The PDK used here is ASAP7 with modified .lib files: the timing, capacitance and power values were changed, while the .lef, .gds and wire RC files are unchanged. All results below are for the modified .lib, and differ from what the original PDK gives.

### config.mk
export PLATFORM = asap7
export DESIGN_NAME = ps2_scan_framer
export DESIGN_NICKNAME = d
export VERILOG_FILES = /design/src/rtl/ps2_scan_framer.sv
export SDC_FILE = /design/constraint.sdc
export NUM_CORES = 1
export LEC_CHECK = 0
export BC_NLDM_LIB_FILES = /design/modified/asap7sc7p5t_AO_RVT_FF_nldm_211120.lib /design/modified/asap7sc7p5t_INVBUF_RVT_FF_nldm_220122.lib /design/modified/asap7sc7p5t_OA_RVT_FF_nldm_211120.lib /design/modified/asap7sc7p5t_SIMPLE_RVT_FF_nldm_211120.lib /design/modified/asap7sc7p5t_SEQ_RVT_FF_nldm_220123.lib
export BUFFER_PORTS_ARGS = -buffer_cell BUFx4_ASAP7_75t_R
export CAP_MARGIN = 25
export CORE_UTILIZATION = 35
export CORNER = BC
export CTS_BUF_LIST = BUFx4_ASAP7_75t_R BUFx8_ASAP7_75t_R
export DETAILED_ROUTE_END_ITERATION = 12
export HOLD_SLACK_MARGIN = 2.0
export PLACE_DENSITY = 0.64
export SETUP_SLACK_MARGIN = 10.0
export SYNTH_ARGS = -nofsm -noshare
export SYNTH_HDL_FRONTEND = slang
export SYNTH_SLANG_ARGS = --single-unit
### constraint.sdc
# times in ps, capacitances in fF
create_clock -name clk_i -period 520 [get_ports clk_i]
set_input_delay 0 -clock clk_i [delete_from_list [all_inputs] [get_ports clk_i]]
set_output_delay 0 -clock clk_i [all_outputs]
set_load 2 [all_outputs]
### src/rtl/ps2_scan_framer.sv
// ps2_scan_framer
//   Collapses PS/2 set-2 prefix sequences (E0, F0, E0 F0) from the receiver's byte
//   stream into 10-bit key events {brk, ext, code[7:0]}. The events are buffered in a
//   first-word-fall-through FIFO. The interrupt is asserted while events are pending.
//
//   Optional feature (macro PS2_FRAMER_TIMEOUT_EN): an idle watchdog that abandons a
//   prefix after TIMEOUT_CYCLES clocks with no byte, returning to idle and setting seq_err.
//
// Ports
//   clk_i        system clock, rising edge
//   reset_ni     synchronous active-low reset
//   rx_valid_i   one-cycle strobe, rx_data_i holds a received byte
//   rx_data_i    received scan-code byte
//   rd_pop_i     one-cycle strobe, discard the head event
//   ovf_clr_i    one-cycle strobe, clear overflow_o and seq_err_o
//   evt_o        head event {brk, ext, code}, 0 when empty
//   empty_o      FIFO holds no events
//   full_o       FIFO holds 2^AW events
//   count_o      number of stored events
//   overflow_o   sticky, an event was dropped because the FIFO was full
//   seq_err_o    sticky, an illegal prefix sequence (or prefix timeout) was seen
//   irq_o        level interrupt, equal to ~empty_o
module ps2_scan_framer #(
    parameter int unsigned AW             = 4,
    parameter int unsigned TIMEOUT_CYCLES = 1_000_000
) (
    input  logic          clk_i,
    input  logic          reset_ni,
    input  logic          rx_valid_i,
    input  logic [7:0]    rx_data_i,
    input  logic          rd_pop_i,
    input  logic          ovf_clr_i,
    output logic [9:0]    evt_o,
    output logic          empty_o,
    output logic          full_o,
    output logic [AW:0]   count_o,
    output logic          overflow_o,
    output logic          seq_err_o,
    output logic          irq_o
);

    localparam int unsigned Depth    = 2 ** AW;
    localparam logic [AW:0] DepthCnt = (AW + 1)'(Depth);
    localparam logic [7:0]  ByteExt  = 8'hE0;
    localparam logic [7:0]  ByteBrk  = 8'hF0;

    typedef enum logic [1:0] {
        StIdle,
        StExt,
        StBrk,
        StExtBrk
    } state_e;

    state_e          state_q, state_d;
    logic            push_req;
    logic [9:0]      push_evt;
    logic            seq_err_set;

    logic [9:0]      mem_q [Depth];
    logic [AW-1:0]   wr_ptr_q, wr_ptr_d;
    logic [AW-1:0]   rd_ptr_q, rd_ptr_d;
    logic [AW:0]     count_q, count_d;
    logic            overflow_q, overflow_d;
    logic            seq_err_q, seq_err_d;
    logic            pop_ok, push_ok, ovf_set;

    logic            is_prefix;
    assign is_prefix = (rx_data_i == ByteExt) || (rx_data_i == ByteBrk);

`ifdef PS2_FRAMER_TIMEOUT_EN
    localparam int unsigned TW      = $clog2(TIMEOUT_CYCLES + 1);
    localparam logic [TW-1:0] TmoLast = TW'(TIMEOUT_CYCLES - 1);

    logic [TW-1:0] tmo_cnt_q, tmo_cnt_d;
    logic          tmo_hit;

    // Fires on the TIMEOUT_CYCLES-th consecutive idle clock spent inside a prefix.
    assign tmo_hit = !rx_valid_i && (state_q != StIdle) && (tmo_cnt_q == TmoLast);

    always_comb begin
        tmo_cnt_d = tmo_cnt_q + 1'b1;
        if (rx_valid_i || state_q == StIdle || tmo_hit) begin
            tmo_cnt_d = '0;
        end
    end

    always_ff @(posedge clk_i) begin
        if (!reset_ni) begin
            tmo_cnt_q <= '0;
        end else begin
            tmo_cnt_q <= tmo_cnt_d;
        end
    end
`else
    logic [31:0] unused_timeout;
    assign unused_timeout = TIMEOUT_CYCLES;
`endif

    // Framer next-state and push decode.
    always_comb begin
        state_d     = state_q;
        push_req    = 1'b0;
        push_evt    = {2'b00, rx_data_i};
        seq_err_set = 1'b0;
        if (rx_valid_i) begin
            unique case (state_q)
                StIdle: begin
                    if (rx_data_i == ByteExt) begin
                        state_d = StExt;
                    end else if (rx_data_i == ByteBrk) begin
                        state_d = StBrk;
                    end else begin
                        push_req = 1'b1;
                    end
                end
                StExt: begin
                    if (rx_data_i == ByteBrk) begin
                        state_d = StExtBrk;
                    end else if (rx_data_i != ByteExt) begin
                        push_req = 1'b1;
                        push_evt = {2'b01, rx_data_i};
                        state_d  = StIdle;
                    end
                end
                StBrk: begin
                    state_d = StIdle;
                    if (is_prefix) begin
                        seq_err_set = 1'b1;
                    end else begin
                        push_req = 1'b1;
                        push_evt = {2'b10, rx_data_i};
                    end
                end
                StExtBrk: begin
                    state_d = StIdle;
                    if (is_prefix) begin
                        seq_err_set = 1'b1;
                    end else begin
                        push_req = 1'b1;
                        push_evt = {2'b11, rx_data_i};
                    end
                end
            endcase
        end
`ifdef PS2_FRAMER_TIMEOUT_EN
        else if (tmo_hit) begin
            state_d     = StIdle;
            seq_err_set = 1'b1;
        end
`endif
    end

    // FIFO control. A pop frees the slot a same-cycle push needs when full;
    // a pop while empty is dropped so the push still lands.
    always_comb begin
        pop_ok  = rd_pop_i && (count_q != '0);
        push_ok = push_req && ((count_q != DepthCnt) || pop_ok);
        ovf_set = push_req && !push_ok;

        wr_ptr_d = push_ok ? wr_ptr_q + 1'b1 : wr_ptr_q;
        rd_ptr_d = pop_ok  ? rd_ptr_q + 1'b1 : rd_ptr_q;
        unique case ({push_ok, pop_ok})
            2'b10:   count_d = count_q + 1'b1;
            2'b01:   count_d = count_q - 1'b1;
            default: count_d = count_q;
        endcase

        // A set event beats a same-cycle clear.
        overflow_d = ovf_set     || (overflow_q && !ovf_clr_i);
        seq_err_d  = seq_err_set || (seq_err_q  && !ovf_clr_i);
    end

    always_ff @(posedge clk_i) begin
        if (!reset_ni) begin
            state_q    <= StIdle;
            wr_ptr_q   <= '0;
            rd_ptr_q   <= '0;
            count_q    <= '0;
            overflow_q <= 1'b0;
            seq_err_q  <= 1'b0;
        end else begin
            state_q    <= state_d;
            wr_ptr_q   <= wr_ptr_d;
            rd_ptr_q   <= rd_ptr_d;
            count_q    <= count_d;
            overflow_q <= overflow_d;
            seq_err_q  <= seq_err_d;
        end
    end

    // Storage has no reset; contents are only visible through count_q.
    always_ff @(posedge clk_i) begin
        if (reset_ni && push_ok) begin
            mem_q[wr_ptr_q] <= push_evt;
        end
    end

    assign empty_o    = (count_q == '0);
    assign full_o     = (count_q == DepthCnt);
    assign count_o    = count_q;
    assign evt_o      = empty_o ? 10'd0 : mem_q[rd_ptr_q];
    assign overflow_o = overflow_q;
    assign seq_err_o  = seq_err_q;
    assign irq_o      = !empty_o;

endmodule

### asap7_excerpts/config.mk
# From asap7/config.mk (excerpt)
# A value set with ?= is a default, which the design's own settings replace.
export DONT_USE_CELLS          = *x1p*_ASAP7* *xp*_ASAP7*
export DONT_USE_CELLS          += SDF* ICG*
export IO_PLACER_H             ?= M4
export IO_PLACER_V             ?= M5
export PLACE_DENSITY ?= 0.60
export MIN_ROUTING_LAYER       ?= M2
export MIN_CLK_ROUTING_LAYER   ?= M4
export MAX_ROUTING_LAYER       ?= M7
### asap7_excerpts/tech.lef
# From asap7/lef/asap7_tech_1x_201209.lef (excerpt)
LAYER M1
  TYPE ROUTING ;
  DIRECTION VERTICAL ;
  PITCH 0.036 ;
  WIDTH 0.018 ;
END M1
LAYER M2
  TYPE ROUTING ;
  DIRECTION HORIZONTAL ;
  WIDTH 0.018 ;
  PITCH 0.045 0.036 ;
END M2
LAYER M3
  TYPE ROUTING ;
  DIRECTION VERTICAL ;
  PITCH 0.036 ;
  WIDTH 0.018 ;
END M3
LAYER M4
  TYPE ROUTING ;
  DIRECTION HORIZONTAL ;
  PITCH 0.048 ;
  WIDTH 0.024 ;
END M4
LAYER M5
  TYPE ROUTING ;
  DIRECTION VERTICAL ;
  PITCH 0.048 ;
  WIDTH 0.024 ;
END M5
LAYER M6
  TYPE ROUTING ;
  DIRECTION HORIZONTAL ;
  PITCH 0.064 ;
  WIDTH 0.032 ;
END M6
LAYER M7
  TYPE ROUTING ;
  DIRECTION VERTICAL ;
  PITCH 0.064 ;
  WIDTH 0.032 ;
  TYPE ROUTING ;
  DIRECTION VERTICAL ;
END M7
# From asap7/lef/asap7sc7p5t_28_R_1x_220121a.lef (excerpt)
SITE asap7sc7p5t
  CLASS CORE ;
  SIZE 0.054 BY 0.270 ;
END asap7sc7p5t
### asap7_excerpts/setRC.tcl
# From asap7/setRC.tcl (excerpt)
# kohm/um and fF/um, for estimates until the routed wires are extracted.
set_layer_rc -layer M2 -resistance 4.62311E-02 -capacitance 1.84542E-01
set_layer_rc -layer M3 -resistance 3.63251E-02 -capacitance 1.53955E-01
set_layer_rc -layer M4 -resistance 2.03083E-02 -capacitance 1.89434E-01
set_layer_rc -layer M5 -resistance 1.93005E-02 -capacitance 1.71593E-01
set_layer_rc -layer M6 -resistance 1.18619E-02 -capacitance 1.76146E-01
set_layer_rc -layer M7 -resistance 1.25311E-02 -capacitance 1.47030E-01
set_wire_rc -signal -resistance 3.23151E-02 -capacitance 1.73323E-01
set_wire_rc -clock -resistance 5.13971E-02 -capacitance 1.44549E-01
### asap7_excerpts/modified/cells.lib
/* modified .lib (not the original values) */
/* Excerpt of the modified library that the flow read. Cells: for some kinds of gate, the type with
   the most total area after synthesis (run 1). Some cells of the worst setup path after layout (run
   1) are included. Delay tables are given for some arcs of that path, cut to the rows and columns
   near its slews and loads. Of an arc's conditions, only those that set its delay on the path are
   kept. The other tables are samples, cut to their first index points. Units and nominal
   conditions, the same in each file, are given once. Other cells, attributes and tables are
   omitted. */
/* /design/modified/asap7sc7p5t_AO_RVT_FF_nldm_211120.lib (modified) */
library (asap7sc7p5t_AO_RVT_FF_nldm_211120) {
  delay_model : table_lookup;
  capacitive_load_unit (1,ff);
  leakage_power_unit : "1pW";
  time_unit : "1ps";
  voltage_unit : "1V";
  nom_voltage : 0.77;
  lu_table_template (delay_template_7x7_x1) {
    variable_1 : input_net_transition;
    variable_2 : total_output_net_capacitance;
  }
  cell (AO21x1_ASAP7_75t_R) {
    area : 0.08748;
    leakage_power () {
      value : 53.3098;
    }
    pin (Y) {
      direction : output;
      function : "(A1 * A2) + (B)";
      timing () {
        related_pin : "A1";
        timing_sense : positive_unate;
        timing_type : combinational;
        cell_rise (delay_template_7x7_x1) {
          index_1 ("5, 10");
          index_2 ("0.72, 1.44");
          values ( \
            "9.8444, 11.6605", \
            "10.5454, 12.3644" \
          );
        }
      }
    }
    pin (A1) {
      direction : input;
      capacitance : 0.675809;
    }
    pin (A2) {
      direction : input;
      capacitance : 0.691249;
    }
    pin (B) {
      direction : input;
      capacitance : 0.691565;
    }
  }
}
/* /design/modified/asap7sc7p5t_INVBUF_RVT_FF_nldm_220122.lib (modified) */
library (asap7sc7p5t_INVBUF_RVT_FF_nldm_211120) {
  lu_table_template (delay_template_7x7_x1) {
    variable_1 : input_net_transition;
    variable_2 : total_output_net_capacitance;
  }
  cell (BUFx2_ASAP7_75t_R) {
    area : 0.0729;
    leakage_power () {
      value : 43.4893;
    }
    pin (Y) {
      direction : output;
      function : "A";
    }
    pin (A) {
      direction : input;
      capacitance : 0.559731;
    }
  }
  cell (BUFx3_ASAP7_75t_R) {
    area : 0.08748;
    pin (Y) {
      direction : output;
      function : "A";
      timing () {
        related_pin : "A";
        timing_sense : positive_unate;
        timing_type : combinational;
        cell_fall (delay_template_7x7_x1) {
          index_1 ("80, 160, 320");
          index_2 ("11.52, 23.04, 46.08");
          values ( \
            "24.9594, 31.0286, 42.8667", \
            "31.3134, 37.4196, 49.1763", \
            "40.521, 46.8703, 58.6461" \
          );
        }
      }
    }
    pin (A) {
      direction : input;
      capacitance : 0.672708;
    }
  }
  cell (INVx1_ASAP7_75t_R) {
    area : 0.04374;
    leakage_power () {
      value : 22.179;
    }
    pin (Y) {
      direction : output;
      function : "!A";
      timing () {
        related_pin : "A";
        timing_sense : negative_unate;
        timing_type : combinational;
        cell_fall (delay_template_7x7_x1) {
          index_1 ("40, 80, 160");
          index_2 ("11.52, 23.04");
          values ( \
            "45.4067, 74.8937", \
            "58.8689, 88.9295", \
            "77.0766, 116.163" \
          );
        }
      }
    }
    pin (A) {
      direction : input;
      capacitance : 1.01874;
    }
  }
}
/* /design/modified/asap7sc7p5t_OA_RVT_FF_nldm_211120.lib (modified) */
library (asap7sc7p5t_OA_RVT_FF_nldm_211120) {
  lu_table_template (delay_template_7x7_x1) {
    variable_1 : input_net_transition;
    variable_2 : total_output_net_capacitance;
  }
  power_lut_template (power_template_7x7_x1) {
    variable_1 : input_transition_time;
    variable_2 : total_output_net_capacitance;
  }
  cell (OA211x2_ASAP7_75t_R) {
    area : 0.11664;
    leakage_power () {
      value : 42.8493;
    }
    pin (Y) {
      direction : output;
      function : "(A1 * B * C) + (A2 * B * C)";
      timing () {
        related_pin : "C";
        timing_sense : positive_unate;
        timing_type : combinational;
        when : "(A1 * A2 * B)";
        cell_fall (delay_template_7x7_x1) {
          index_1 ("10, 20, 40");
          index_2 ("1.44, 2.88");
          values ( \
            "28.9573, 31.9042", \
            "32.2708, 35.2226", \
            "39.4365, 42.3903" \
          );
        }
      }
      internal_power () {
        related_pin : "C";
        when : "(!A1 * A2 * B)";
        rise_power (power_template_7x7_x1) {
          index_1 ("5, 10");
          index_2 ("1.44, 2.88, 5.76");
          values ( \
            "0.263639, 0.270531, 0.281139", \
            "0.261195, 0.267853, 0.278553" \
          );
        }
      }
    }
    pin (A1) {
      direction : input;
      capacitance : 0.611518;
    }
    pin (A2) {
      direction : input;
      capacitance : 0.644573;
    }
    pin (B) {
      direction : input;
      capacitance : 0.493829;
    }
    pin (C) {
      direction : input;
      capacitance : 0.505405;
    }
  }
}
/* /design/modified/asap7sc7p5t_SIMPLE_RVT_FF_nldm_211120.lib (modified) */
library (asap7sc7p5t_SIMPLE_RVT_FF_nldm_250407) {
  lu_table_template (delay_template_7x7) {
    variable_1 : input_net_transition;
    variable_2 : total_output_net_capacitance;
  }
  power_lut_template (power_template_7x7) {
    variable_1 : input_transition_time;
    variable_2 : total_output_net_capacitance;
  }
  cell (AND3x1_ASAP7_75t_R) {
    area : 0.08748;
    cell_leakage_power : 25.1481;
    leakage_power () {
      value : 25.1481;
    }
    pin (Y) {
      direction : output;
      function : "(A * B * C)";
      timing () {
        related_pin : "C";
        timing_sense : positive_unate;
        timing_type : combinational;
        cell_fall (delay_template_7x7) {
          index_1 ("10, 20");
          index_2 ("0.72, 1.44");
          values ( \
            "9.04086, 10.3871", \
            "11.0225, 12.391" \
          );
        }
      }
    }
    pin (A) {
      direction : input;
      capacitance : 0.960383;
    }
    pin (B) {
      direction : input;
      capacitance : 0.900297;
    }
    pin (C) {
      direction : input;
      capacitance : 0.948763;
    }
  }
  cell (FAx1_ASAP7_75t_R) {
    area : 0.20412;
    cell_leakage_power : 61.0806;
    leakage_power () {
      value : 61.0806;
    }
    pin (CON) {
      direction : output;
      function : "(!A * !B) + (!A * !CI) + (!B * !CI)";
      timing () {
        related_pin : "A";
        timing_sense : negative_unate;
        timing_type : combinational;
        cell_rise (delay_template_7x7) {
          index_1 ("5, 10, 20");
          index_2 ("0.72, 1.44, 2.88");
          values ( \
            "9.27043, 11.7652, 16.6998", \
            "10.1643, 12.6674, 17.6167", \
            "11.7993, 14.3023, 19.2641" \
          );
        }
      }
    }
    pin (SN) {
      direction : output;
      function : "(A * B * !CI) + (A * !B * CI) + (!A * B * CI) + (!A * !B * !CI)";
    }
    pin (A) {
      direction : input;
      capacitance : 2.75843;
    }
    pin (B) {
      direction : input;
      capacitance : 3.02667;
    }
    pin (CI) {
      direction : input;
      capacitance : 2.22924;
    }
  }
  cell (NAND2x1_ASAP7_75t_R) {
    area : 0.08748;
    cell_leakage_power : 45.2741;
    leakage_power () {
      value : 45.2741;
    }
    pin (Y) {
      direction : output;
      function : "(!A) + (!B)";
      timing () {
        related_pin : "A";
        timing_sense : negative_unate;
        timing_type : combinational;
        cell_rise (delay_template_7x7) {
          index_1 ("5, 10, 20");
          index_2 ("0.72, 1.44");
          values ( \
            "6.20395, 7.80576", \
            "7.51518, 9.12656", \
            "9.83544, 11.7527" \
          );
        }
      }
      internal_power () {
        related_pin : "B";
        rise_power (power_template_7x7) {
          index_1 ("5, 10, 20");
          index_2 ("0.72, 1.44");
          values ( \
            "0.31338, 0.342626", \
            "0.285821, 0.311195", \
            "0.276078, 0.291258" \
          );
        }
      }
    }
    pin (A) {
      direction : input;
      capacitance : 1.21925;
    }
    pin (B) {
      direction : input;
      capacitance : 1.22102;
    }
  }
  cell (NOR2x1_ASAP7_75t_R) {
    area : 0.08748;
    cell_leakage_power : 24.3126;
    leakage_power () {
      value : 24.3126;
    }
    pin (Y) {
      direction : output;
      function : "(!A * !B)";
      timing () {
        related_pin : "A";
        timing_sense : negative_unate;
        timing_type : combinational;
        cell_rise (delay_template_7x7) {
          index_1 ("5, 10");
          index_2 ("0.72, 1.44");
          values ( \
            "5.49154, 7.02048", \
            "6.47794, 8.05568" \
          );
        }
      }
    }
    pin (A) {
      direction : input;
      capacitance : 1.3618;
    }
    pin (B) {
      direction : input;
      capacitance : 1.38024;
    }
  }
  cell (OR3x1_ASAP7_75t_R) {
    area : 0.08748;
    cell_leakage_power : 39.3156;
    leakage_power () {
      value : 39.3156;
    }
    pin (Y) {
      direction : output;
      function : "(A) + (B) + (C)";
      timing () {
        related_pin : "B";
        timing_sense : positive_unate;
        timing_type : combinational;
        cell_fall (delay_template_7x7) {
          index_1 ("5, 10, 20, 40");
          index_2 ("0.72, 1.44");
          values ( \
            "18.4482, 20.9101", \
            "19.4638, 21.9193", \
            "21.5758, 24.0293", \
            "24.948, 27.4822" \
          );
        }
      }
    }
    pin (A) {
      direction : input;
      capacitance : 0.85634;
    }
    pin (B) {
      direction : input;
      capacitance : 0.803275;
    }
    pin (C) {
      direction : input;
      capacitance : 0.846611;
    }
  }
  cell (XNOR2x2_ASAP7_75t_R) {
    area : 0.16038;
    cell_leakage_power : 98.7936;
    leakage_power () {
      value : 98.7936;
    }
    pin (Y) {
      direction : output;
      function : "(A * B) + (!A * !B)";
      timing () {
        related_pin : "A";
        timing_sense : non_unate;
        timing_type : combinational;
        cell_rise (delay_template_7x7) {
          index_1 ("5, 10");
          index_2 ("1.44, 2.88, 5.76");
          values ( \
            "23.8456, 26.4531, 31.1345", \
            "25.1743, 27.788, 32.4647" \
          );
        }
      }
    }
    pin (A) {
      direction : input;
      capacitance : 1.20129;
    }
    pin (B) {
      direction : input;
      capacitance : 1.12592;
    }
  }
}
/* /design/modified/asap7sc7p5t_SEQ_RVT_FF_nldm_220123.lib (modified) */
library (asap7sc7p5t_SEQ_RVT_FF_nldm_220123) {
  lu_table_template (delay_template_7x7) {
    variable_1 : input_net_transition;
    variable_2 : total_output_net_capacitance;
  }
  power_lut_template (passive_power_template_7x1) {
    variable_1 : input_transition_time;
  }
  cell (DFFHQNx1_ASAP7_75t_R) {
    area : 0.2916;
    leakage_power () {
      value : 58.7722;
    }
    pin (QN) {
      direction : output;
      function : "IQN";
      timing () {
        related_pin : "CLK";
        timing_sense : non_unate;
        timing_type : rising_edge;
        cell_rise (delay_template_7x7) {
          index_1 ("10, 20");
          index_2 ("23.04, 46.08");
          values ( \
            "62.7326, 100.714", \
            "64.3545, 102.342" \
          );
        }
      }
    }
    pin (CLK) {
      direction : input;
      capacitance : 0.762135;
      internal_power () {
        when : "(!D * !QN)";
        fall_power (passive_power_template_7x1) {
          index_1 ("5, 10, 20");
          values ( \
            "1.09491, 1.08607, 1.0782" \
          );
        }
      }
    }
    pin (D) {
      direction : input;
      capacitance : 0.907171;
    }
    ff (IQN,IQNN) {
      clocked_on : "CLK";
      next_state : "!D";
    }
  }
}
(results with the modified .lib)
# Word level (Yosys, flattened, before mapping)
# Memory sizes are Yosys's and may differ from the RTL's. A register that Yosys moved wholly into a read port is not among the register bits.
# Index checks and enable logic that the tools add are counted.
# totals
reg_bits	17
mem_bits_rw	160
input_bits	13
word_cells	69
memories	1
# op_classes
addsub	4
eq_ne	12
n_mux	27
n_reduce_logical	19
# mem_list
name	depth	word_bits	rd	rd_ports_with_merged_regs	write_ports	line	source
mem_q	16	10	1	1	1	59	logic [9:0] mem_q [Depth];
# ops
operator	n
$mux 10	4
$pmux 10 s3	1
$mux 9	2
$eq 8x8->1 const B	2
$mux 1	11
$pmux 5 s2	1
$add 4x1->4 const B	2
$mux 2	4
$mux 4	2
$ne 8x8->1 const B	1
$eq 2x2->1 const B	3
$logic_and 1x1->1	6
$ne 3x3->1 const B	2
$pmux 2 s3	1
$add 5x1->5 const B	1
$eq 5x5->1 const B	1
$logic_not 5->1	1
$ne 5x5->1 const B	1
$reduce_bool 5->1	1
$sub 5x1->5 const B	1
$eq 2x1->1 const B	2
$logic_or 1x1->1	4
$logic_not 1->1	3
$pmux 1 s3	1
4 further kinds	4

# Depth between registers and ports, before layout
# Gate-level depths: netlist (run 1).
# logic_depth
depth_word	9
ltp_mapped	11
ltp_nobuf	10

# Worst setup path after synthesis (run 1)
# No wires, ideal clock.
# synth_path
path_kind	input port to flip-flop
from	input rx_data_i[3]
to	register count_q[3] (netlist: count_o[3])
setup_time_ps	9.5
t_arrival_ps	196.8
t_required_ps	510.5
setup_slack_ps	313.7
path_stages	10
n_path_buf	1
path_cell_list	BUFx2 > OR4x2 > OAI21x1 > AND2x2 > FAx1 > INVx1 > FAx1 > OR4x1 > AO21x1 > AOI21x1
# synth_via
elab_chain_len	8
# synth_rtl
item	line	source
start, declared	30	input logic [7:0] rx_data_i,
$eq 8x8->1 (tied with other cells)	68, 110, 117	
$mux 1 (tied with other cells)	110	end else if (rx_data_i == ByteBrk) begin
$mux 1 (on tied branches)	--	
$pmux 1 s3 (*)	106	unique case (state_q)
$mux 1 (*)	105	if (rx_valid_i) begin
$logic_and 1x1->1 (*)	157	push_ok = push_req && ((count_q != DepthCnt) || pop_ok);
$eq 2x1->1 / $eq 2x2->1 (equally long branches)	162	unique case ({push_ok, pop_ok})
$pmux 5 s2 / $reduce_bool 2->1 (equally long branches)	--	
end signal, assigned	185	count_q <= count_d;
end, declared	62	logic [AW:0] count_q, count_d;
# Mark *: on every way between the ends. The rest lies on a longest branch, timed or not.
# A chain may end at the register's enable or synchronous reset.

# Use of the excerpt's cells after synthesis (run 1)
# synth_cell_usage
cell_type	n	total_area_um2
DFFHQNx1	181	52.780
NAND2x1	185	16.184
OA211x2	83	9.681
BUFx2	89	6.488
AO21x1	69	6.036
NOR2x1	63	5.511
INVx1	101	4.418
OR3x1	48	4.199
AND3x1	40	3.499
XNOR2x2	3	0.481
FAx1	2	0.408
BUFx3	3	0.262
other types (15)	162	17.073
all cells	1029	127.021

# Worst setup path after layout (run 1), arc by arc
# Extracted parasitics: loads include the wires, and delays are computed at the effective capacitance, not at the whole load.
# layout_launch
path_kind	flip-flop to output port
launch_clk_at_ps	38.8
# layout_arcs
cell_type	arc	edges	input_wire_delay_ps	in_slew_ps	output_load_fF	cell_delay_ps
DFFHQNx1	CLK to QN	rise to rise	0.0	12.3	32.71	73.7
INVx1	A to Y	rise to fall	9.3	137.7	13.08	75.5
BUFx3	A to Y	fall to fall	0.3	106.7	15.80	27.5
OA211x2	C to Y	fall to fall	4.9	27.0	0.94	33.7
OR3x1	B to Y	fall to fall	0.1	12.8	1.05	21.2
AND3x1	C to Y	fall to fall	0.1	11.5	0.91	9.7
OA21x2	A1 to Y	fall to fall	0.1	6.1	1.58	17.5
BUFx4	A to Y	fall to fall	0.4	9.1	2.19	12.9
# layout_capture
t_arrival_ps	325.9
t_required_ps	520.0
setup_slack_ps	194.1

(results with the modified .lib)
==> flow_summary.json, run 1 <==
{
  "drt-pass1-iter-count": 4,
  "dp_hpwl_um": 1770,
  "maxSlewHeadroom_pct": 46.5,
  "first_global_vias": 7477,
  "ios": 33,
  "rrSetupSlack_ps": 297,
  "core_um2": 359,
  "gp_congestion": 0.583,
  "h-tree-depth": 4,
  "synthXorXnorAreaFrac_pct": 0.643,
  "final_antenna_net_count": 0,
  "ys_types": 27,
  "required_ps": 520,
  "m3_wirelength_um": 1290,
  "dp.cells": 1112,
  "fin_crit_sh_pct": 62.7,
  "drt-initial-drc-count": 214,
  "netlist_area_um2": 127,
  "cts_sinks": 181,
  "fillers": 1702,
  "rows": 70,
  "crit_end": "evt_o[0]",
  "netlist_instances": 1029,
  "cp_slowest_cell": "INVx1",
  "fin_skew_ps": 3.90,
  "endpoint_kind": "output pin",
  "cts_setup_buffers": 0,
  "slew_violations": 0,
  "crit_path_max_incr_delay_ps": 76,
  "reg2regPathDepth": 5,
  "final_nets": 1042,
  "ir_drop_uv": 4650,
  "crit_arrival_ps": 326,
  "worstPathMaxFanout": 41,
  "synth_compound_area_share_pct": 22.0,
  "clk_latency_ps": 40,
  "rsz0062_at_grt": "false",
  "synth_warnings": 1,
  "post_layout_nonfiller_instances": 1180,
  "n_antenna_cell": 0,
  "highest_layer": "M5",
  "wl_m2_um": 1180,
  "routed_wl_um": 2780,
  "path_class": "reg2out",
  "hold_viol": 0,
  "vias_per_cell": 7.40,
  "syn_area_per_cell_um2": 0.123,
  "wl_m4_um": 286,
  "min_path_type": "in2reg",
  "p_per_area_nw_per_um2": 16900,
  "grt_first_pass_wirelength_um": 4180,
  "grt_max_degree": 67,
  "dr_total_vias": 8733,
  "min_period_ps": 326,
  "initial_core_util_pct": 35.4,
  "ys_ff_latch": 181,
  "synth_fa_ha_area_share_pct": 0.321,
  "synth_comb_area_leader": "simple AND/OR/NAND/NOR gates",
  "path_clk_slew_ps": 14,
  "synth.net_count": 1044,
  "fmax_mhz": 3070,
  "cts_inserted_buffers": 17,
  "r2r_end": "mem_q[11][5]",
  "layout_common_cells": "185 x NAND2x1, 180 x DFFHQNx1, 101 x INVx1",
  "setup_violations": 0,
  "cts_buffer_depth": 2,
  "fp.dieArea_um2": 443,
  "tightest_slew_ps": 171,
  "min-delay-start": "reset_ni",
  "crit_chain": "INVx1 > BUFx3 > OA211x2 > OR3x1 > AND3x1 > OA21x2 > BUFx4",
  "die-height_um": 21.1,
  "wl_per_cell_um": 2.36,
  "status": "finished clean",
  "port_buffers": 32,
  "post-route-drc-count": 0,
  "leakage_uw": 0.0428,
  "synth-simple-area-share_pct": 26.7,
  "cts_root_buf": "BUFx4",
  "synth-seq-area-share_pct": 41.6,
  "area_growth_pct": 7.63,
  "grt_use_total_pct": 7.68,
  "cts_tree": "built",
  "setup_tns_ps": 0,
  "drv_cap": 0,
  "die_w_um": 21.1,
  "regToRegStartpoint": "wr_ptr_q[0]",
  "layout_commonest_cell": "NAND2x1",
  "setup.worst_path.start_class": "register",
  "overflow": 0,
  "drive_above_1_share_pct": 29.1
}
## flip-flops by register name, summed over array words and instances (netlist names), named ones only
name        cells
count_o         5
overflow_o      1
mem_q         160
wr_ptr_q        4
rd_ptr_q        4
seq_err_o       1
state_q         2
## area by class of cell
| cell class | count | area [um^2] | share of cell area (%) |
|---|---|---|---|
| Tap cell | 140 | 4.08 | 2.99 |
| Multi-Input combinational cell | 655 | 63.1 | 46.1 |
| Timing Repair Buffer | 71 | 6.21 | 4.54 |
| Sequential cell | 181 | 52.8 | 38.6 |
| Clock inverter | 14 | 3.06 | 2.24 |
| Clock buffer | 18 | 3.08 | 2.25 |
| Inverter | 101 | 4.42 | 3.23 |
## synthesized netlist by cell type, drive strengths merged
| library cell | n | area (um^2) |
|---|---|---|
| BUF | 92 | 6.75 |
| AND3 | 40 | 3.50 |
| DFFHQN | 181 | 52.8 |
| NOR3 | 1 | 0.160 |
| XOR2 | 1 | 0.160 |
| OR4 | 10 | 1.04 |
| AND5 | 4 | 0.467 |
| AO221 | 1 | 0.160 |
| AOI21 | 2 | 0.233 |
| FA | 2 | 0.408 |
| NAND3 | 2 | 0.321 |
| INV | 101 | 4.42 |
| OA211 | 83 | 9.68 |
| NOR2 | 63 | 5.51 |
| AND2 | 14 | 1.22 |
| OR3 | 48 | 4.20 |
| XNOR2 | 4 | 0.656 |
| OAI22 | 1 | 0.146 |
| OR2 | 4 | 0.350 |
| NAND2 | 185 | 16.2 |
| AND4 | 9 | 0.919 |
| AO21 | 69 | 6.04 |
| OA21 | 92 | 9.39 |
| OAI21 | 20 | 2.33 |
## per-stage QoR
stage / instance area (um^2) / setup WS (ps) / utilization [%] / hold WS [ps] / total power (uW)
final: 137 / 194 / 38.1 / 4.06 / 2310
after CTS: 137 / 200 / 38.1 / 2.34 / 2320
after global routing: 137 / 181 / 38.1 / 2.84 / 2360
after detailed placement: 128 / 244 / 35.6 / 18.4 / 1820
after floorplan: 127 / 314 / - / 6.63 / 1680
after global placement: 128 / 242 / 35.6 / 18.7 / 1820
## cell families (layout without fill, tap and decap cells)
group                      count (synthesis)  after routing
and+or+nand+nor                          380            380
buffers and inverters                    193            204
xor gates and xnor gates                   5              5
DFF                                      181            181
adders and majority gates                  2              2
AOI/OAI and AO/OA                        268            268
## metal layers
metal | GRT usage [%] | up-vias
M7 | 0 | -
M6 | 0 | 0
M5 | 1.21 | 0
M4 | 2.30 | 26
M3 | 14.3 | 434
M2 | 19.7 | 4881
M1 | - | 3392
## how the worst min path moves through the flow
stage	to	slack [ps]	cells past startpoint
floorplan	overflow_o	7	2
global placement	overflow_o	19	3
detailed placement	overflow_o	18	3
CTS	count_o[1]	2	4
global route	count_o[2]	3	4
finish	count_o[2]	4	4
## report_power, final
part           leakage [uW]  switching, uW  total, uW  internal, uW
combinational        0.0309            314        733           419
clock               0.00227            313        514           201
sequential          0.00965           96.1       1070           971
total                0.0428            723       2310          1590
## critical path: cells and delay by family, from the launching register on
kind | cells | cell delay (ps)
AO/OA/AOI/OAI | 2 | 51
buffers and inverters | 3 | 116
flip-flops | 1 | 74
AND/OR/NAND/NOR | 2 | 31
## what timing repair did
item                      4_1_cts  5_1_grt
gates resized for setup         0        0
hold endpoints to repair      149        0
hold buffers                   36        0
Power figures use the tool's default switching activity.
==> run 2, diff against run 1 <==
- PLACE_DENSITY: 0.64 -> 0.66
- clock period: 520 -> 260 ps (I/O delays scaled with it)
(results with the modified .lib)
==> flow_summary.json, run 2 (same netlist as run 1, synthesis figures left out) <==
{
  "status": "finished clean",
  "ir_drop_uv": 9450,
  "fin_skew_ps": 4.05,
  "whs_path_depth": 5,
  "p_sw_share_pct": 30.0,
  "r2r_end": "count_o[3]",
  "port_buffers": 32,
  "setup_tns_ps": 0,
  "initial_core_util_pct": 35.4,
  "cts_root_buf": "BUFx4",
  "hold_end": "state_q[1]",
  "cts_buffer_depth": 2,
  "tightest_slew_ps": 114,
  "cts_setup_buffers": 0,
  "reg2regPathDepth": 10,
  "drive_above_1_share_pct": 30.2,
  "layout_common_cells": "185 x NAND2x1, 180 x DFFHQNx1, 101 x INVx1",
  "grt_max_degree": 60,
  "crit_arrival_ps": 228,
  "endpoint_kind": "output pin",
  "final_nets": 1058,
  "fin_crit_sh_pct": 87.6,
  "leakage_uw": 0.0438,
  "final_antenna_net_count": 0,
  "vias_per_cell": 7.19,
  "rows": 70,
  "drt-pass1-iter-count": 4,
  "die-height_um": 21.1,
  "cts_sinks": 181,
  "worstPathMaxFanout": 42,
  "clkPwrFrac_pct": 20.9,
  "wl_per_cell_um": 2.11,
  "dp.cells": 1134,
  "rsz0062_at_grt": "false",
  "fmax_mhz": 4390,
  "slew_violations": 0,
  "regToRegStartpoint": "count_o[0]",
  "grt_use_total_pct": 7.09,
  "layout_commonest_cell": "NAND2x1",
  "largest_register": "mem_q",
  "largest_reg_flops": 160,
  "die_w_um": 21.1,
  "overflow": 0,
  "clk_latency_ps": 40,
  "path_class": "reg2out",
  "drt-initial-drc-count": 172,
  "gp_congestion": 0.534,
  "maxSlewHeadroom_pct": 64.4,
  "core_um2": 359,
  "grt_first_pass_wirelength_um": 3910,
  "dr_total_vias": 8602,
  "area_growth_pct": 7.79,
  "power_frac_seq_pct": 46.3,
  "internal_power_uw": 3160,
  "path_clk_slew_ps": 12,
  "min_period_ps": 228,
  "min-delay-start": "rx_data_i[4]",
  "dp_hpwl_um": 1580,
  "hold_viol": 0,
  "required_ps": 260,
  "setup_slack_ps": 32.2,
  "drv_cap": 0,
  "fp.dieArea_um2": 443,
  "setup.worst_path.start_class": "register",
  "h-tree-depth": 4,
  "p_per_area_nw_per_um2": 32900,
  "first_global_vias": 7625,
  "ctsResizeCount": 0,
  "comb_power_share_pct": 32.8,
  "cts_inserted_buffers": 17,
  "fillers": 1726,
  "post_layout_nonfiller_instances": 1196,
  "cts_tree": "built",
  "netSwitchingPower_uw": 1350,
  "routed_wl_um": 2520,
  "post-route-drc-count": 0,
  "pre_cts_slack_ps": 49.3,
  "n_antenna_cell": 0,
  "ios": 33,
  "rrSetupSlack_ps": 48,
  "setup_violations": 0,
  "min_path_type": "in2reg"
}
[run 2: cell types whose count changed in the layout (fill, tap and decap cells not counted), sizes merged]
cell	delta
BUF	+16
CKINVDC	-5
INV	+5
[run 2: cell type report]
cell class / instances / area [um^2] / share of cell area (%)
multi-input cells: 655 / 63.1 / 46.1
flip-flops and latches: 181 / 52.8 / 38.6
repair buffers: 87 / 7.76 / 5.66
inverters: 101 / 4.42 / 3.23
well taps: 140 / 4.08 / 2.98
clock buffers: 18 / 3.08 / 2.25
clock inverters: 14 / 1.72 / 1.26
[run 2: how the worst max path moves through the flow]
stage                       endpoint         start  slack [ps]
after global routing        evt_o[8]      register          31
final                       evt_o[9]      register          32
after detailed placement  count_o[3]    count_o[0]          49
after CTS                   evt_o[4]      register          44
after global placement    count_o[3]    count_o[0]          54
after floorplan           count_o[3]  rx_data_i[3]          54
[run 2: metrics by stage]
stage | power [uW] | util [%] | instance area [um^2] | hold slack, ps
after global routing | 4610 | 38.1 | 137 | 2.01
after global placement | 3610 | 36.2 | 130 | 18.9
after CTS | 4520 | 38.1 | 137 | 2.03
after detailed placement | 3610 | 36.2 | 130 | 18.6
after floorplan | 3350 | - | 127 | 6.63
final | 4510 | 38.1 | 137 | 3.76
[run 2: routing by layer]
| metal | vias up | global-route usage (%) | routed length, um | share of wire [%] |
|---|---|---|---|---|
| M1 | 3423 | - | - | - |
| M2 | 4774 | 17.3 | 1110 | 44 |
| M3 | 376 | 14.1 | 1190 | 47 |
| M4 | 29 | 1.58 | 184 | 7.3 |
| M5 | 0 | 1.51 | 38 | 1.5 |
| M6 | 0 | 0 | 0 | 0 |
| M7 | - | 0 | 0 | 0 |
[run 2: power groups by stage]
stage          Clock, uW  Combinational, uW  Sequential, uW
6_report             942               1480            2090
5_1_grt              978               1540            2090
4_1_cts              948               1490            2090
3_5_place_dp           0               1470            2140
3_3_place_gp           0               1470            2140
2_1_floorplan          0               1230            2130
[run 2: critical path, cell delays in order (launching register included)]
cell and delay (ps):
DFFHQNx2 36, BUFx3 21, OA211x2 43, OR3x1 21, AND3x1 10, OA21x2 16
BUFx4 13
[run 2: what timing repair did]
| item | 4_1_cts | 5_1_grt |
|---|---|---|
| hold endpoints to repair | 149 | 0 |
| hold buffers | 30 | 0 |
| setup endpoints to repair | 0 | 0 |
==> run 3, diff against run 2 <==
- PLACE_DENSITY: 0.66 -> 0.64
- clock period: 260 -> 270 ps (I/O delays scaled with it)
(results with the modified .lib)
==> flow_summary.json, run 3 (same netlist as run 1, synthesis figures left out) <==
{
  "first_global_vias": 7655,
  "hold_ws_ps": 3.66,
  "grt_max_degree": 41,
  "dp.cells": 1135,
  "worstPathMaxFanout": 32,
  "vias_per_cell": 7.15,
  "hold_end": "count_o[2]",
  "die-height_um": 21.1,
  "power_frac_seq_pct": 45.7,
  "layout_commonest_cell": "NAND2x1",
  "netSwitchingPower_uw": 1360,
  "final_antenna_net_count": 0,
  "post-route-drc-count": 0,
  "drive_above_1_share_pct": 30.3,
  "p_per_area_nw_per_um2": 32000,
  "leakage_uw": 0.0442,
  "initial_core_util_pct": 35.4,
  "drt-initial-drc-count": 215,
  "required_ps": 270,
  "cts_root_buf": "BUFx4",
  "tightest_slew_ps": 118,
  "drt-pass1-iter-count": 3,
  "grt_first_pass_wirelength_um": 3990,
  "rows": 70,
  "post-route-util_pct": 38.3,
  "grt_use_total_pct": 7.23,
  "rsz0062_at_grt": "false",
  "fin_crit_sh_pct": 85.3,
  "fp.dieArea_um2": 443,
  "min-delay-start": "reset_ni",
  "core_um2": 359,
  "dp_hpwl_um": 1600,
  "dr_total_vias": 8562,
  "routed_wl_um": 2550,
  "maxSlewHeadroom_pct": 63.2,
  "die_w_um": 21.1,
  "crit_arrival_ps": 230,
  "reg2regPathDepth": 10,
  "area_growth_pct": 8.20,
  "p_sw_share_pct": 30.8,
  "clk_latency_ps": 40,
  "path_clk_slew_ps": 14,
  "port_buffers": 32,
  "cts_setup_buffers": 0,
  "cts_tree": "built",
  "endpoint_kind": "output pin",
  "whs_path_depth": 4,
  "ios": 33,
  "layout_common_cells": "185 x NAND2x1, 180 x DFFHQNx1, 101 x INVx1",
  "internal_power_uw": 3050,
  "largest_register": "mem_q",
  "setup_violations": 0,
  "clkPwrFrac_pct": 21.9,
  "wl_per_cell_um": 2.13,
  "regToRegStartpoint": "count_o[0]",
  "fmax_mhz": 4340,
  "ir_drop_uv": 8100,
  "ctsResizeCount": 0,
  "pre_cts_slack_ps": 58.1,
  "cts_buffer_depth": 2,
  "comb_power_share_pct": 32.4,
  "post_layout_nonfiller_instances": 1197,
  "cts_sinks": 181,
  "setup_tns_ps": 0,
  "gp_congestion": 0.540,
  "overflow": 0,
  "rrSetupSlack_ps": 61,
  "largest_reg_flops": 160,
  "drv_cap": 0,
  "setup.worst_path.start_class": "register",
  "hold_viol": 0,
  "fin_skew_ps": 3.65,
  "setup_slack_ps": 39.7,
  "path_class": "reg2out",
  "slew_violations": 0,
  "n_antenna_cell": 0,
  "r2r_end": "count_o[3]",
  "cts_inserted_buffers": 17,
  "status": "finished clean",
  "min_path_type": "in2reg",
  "min_period_ps": 230,
  "final_nets": 1059,
  "h-tree-depth": 4
}
-- run 3: cell type report --
| class | count | area (um^2) |
|---|---|---|
| flip-flops and latches | 181 | 52.8 |
| multi-input cells | 655 | 63.1 |
| fillers | 1715 | 222 |
| inverters | 101 | 4.42 |
| repair buffers | 88 | 7.84 |
| clock buffers | 17 | 2.90 |
| clock inverters | 15 | 2.32 |
| well taps | 140 | 4.08 |
-- run 3: worst max path at each step --
stage / from / endpoint / slack, ps
6_report: register / evt_o[3] / 40
5_1_grt: register / evt_o[3] / 32
4_1_cts: register / evt_o[2] / 42
3_5_place_dp: rx_data_i[0] / count_o[3] / 58
3_3_place_gp: rx_data_i[0] / count_o[3] / 59
2_1_floorplan: rx_data_i[3] / count_o[3] / 64
-- run 3: what timing repair did --
action                                 4_1_cts  5_1_grt
hold buffers                                30        0
endpoints found under the hold margin      149        0
setup endpoints to repair                    0        0
-- run 3: per-layer routing --
| layer | routed length (um) | vias to the layer above | track usage [%] |
|---|---|---|---|
| M1 | - | 3424 | - |
| M2 | 1120 | 4778 | 17.5 |
| M3 | 1240 | 332 | 14.5 |
| M4 | 166 | 28 | 1.67 |
| M5 | 31 | 0 | 1.48 |
| M6 | 0 | 0 | 0 |
| M7 | 0 | - | 0 |
-- run 3: metrics by stage --
stage / area (um^2) / power [uW]
floorplan: 127 / 3230
global placement: 130 / 3480
detailed placement: 130 / 3490
CTS: 137 / 4420
global route: 137 / 4510
finish: 137 / 4400
-- run 3: critical path: stages, from the launching register on --
cell	delay, ps
DFFHQNx1	26
INVx1	24
BUFx3	22
OA211x2	40
OR3x1	22
AND3x1	10
OA21x2	19
BUFx4	13
-- run 3: power groups by stage --
stage	registers, uW	logic, uW	clock network [uW]
5_1_grt	2020	1490	999
4_1_cts	2020	1430	971
6_report	2010	1420	965
3_3_place_gp	2070	1410	0
3_5_place_dp	2070	1420	0
2_1_floorplan	2050	1180	0
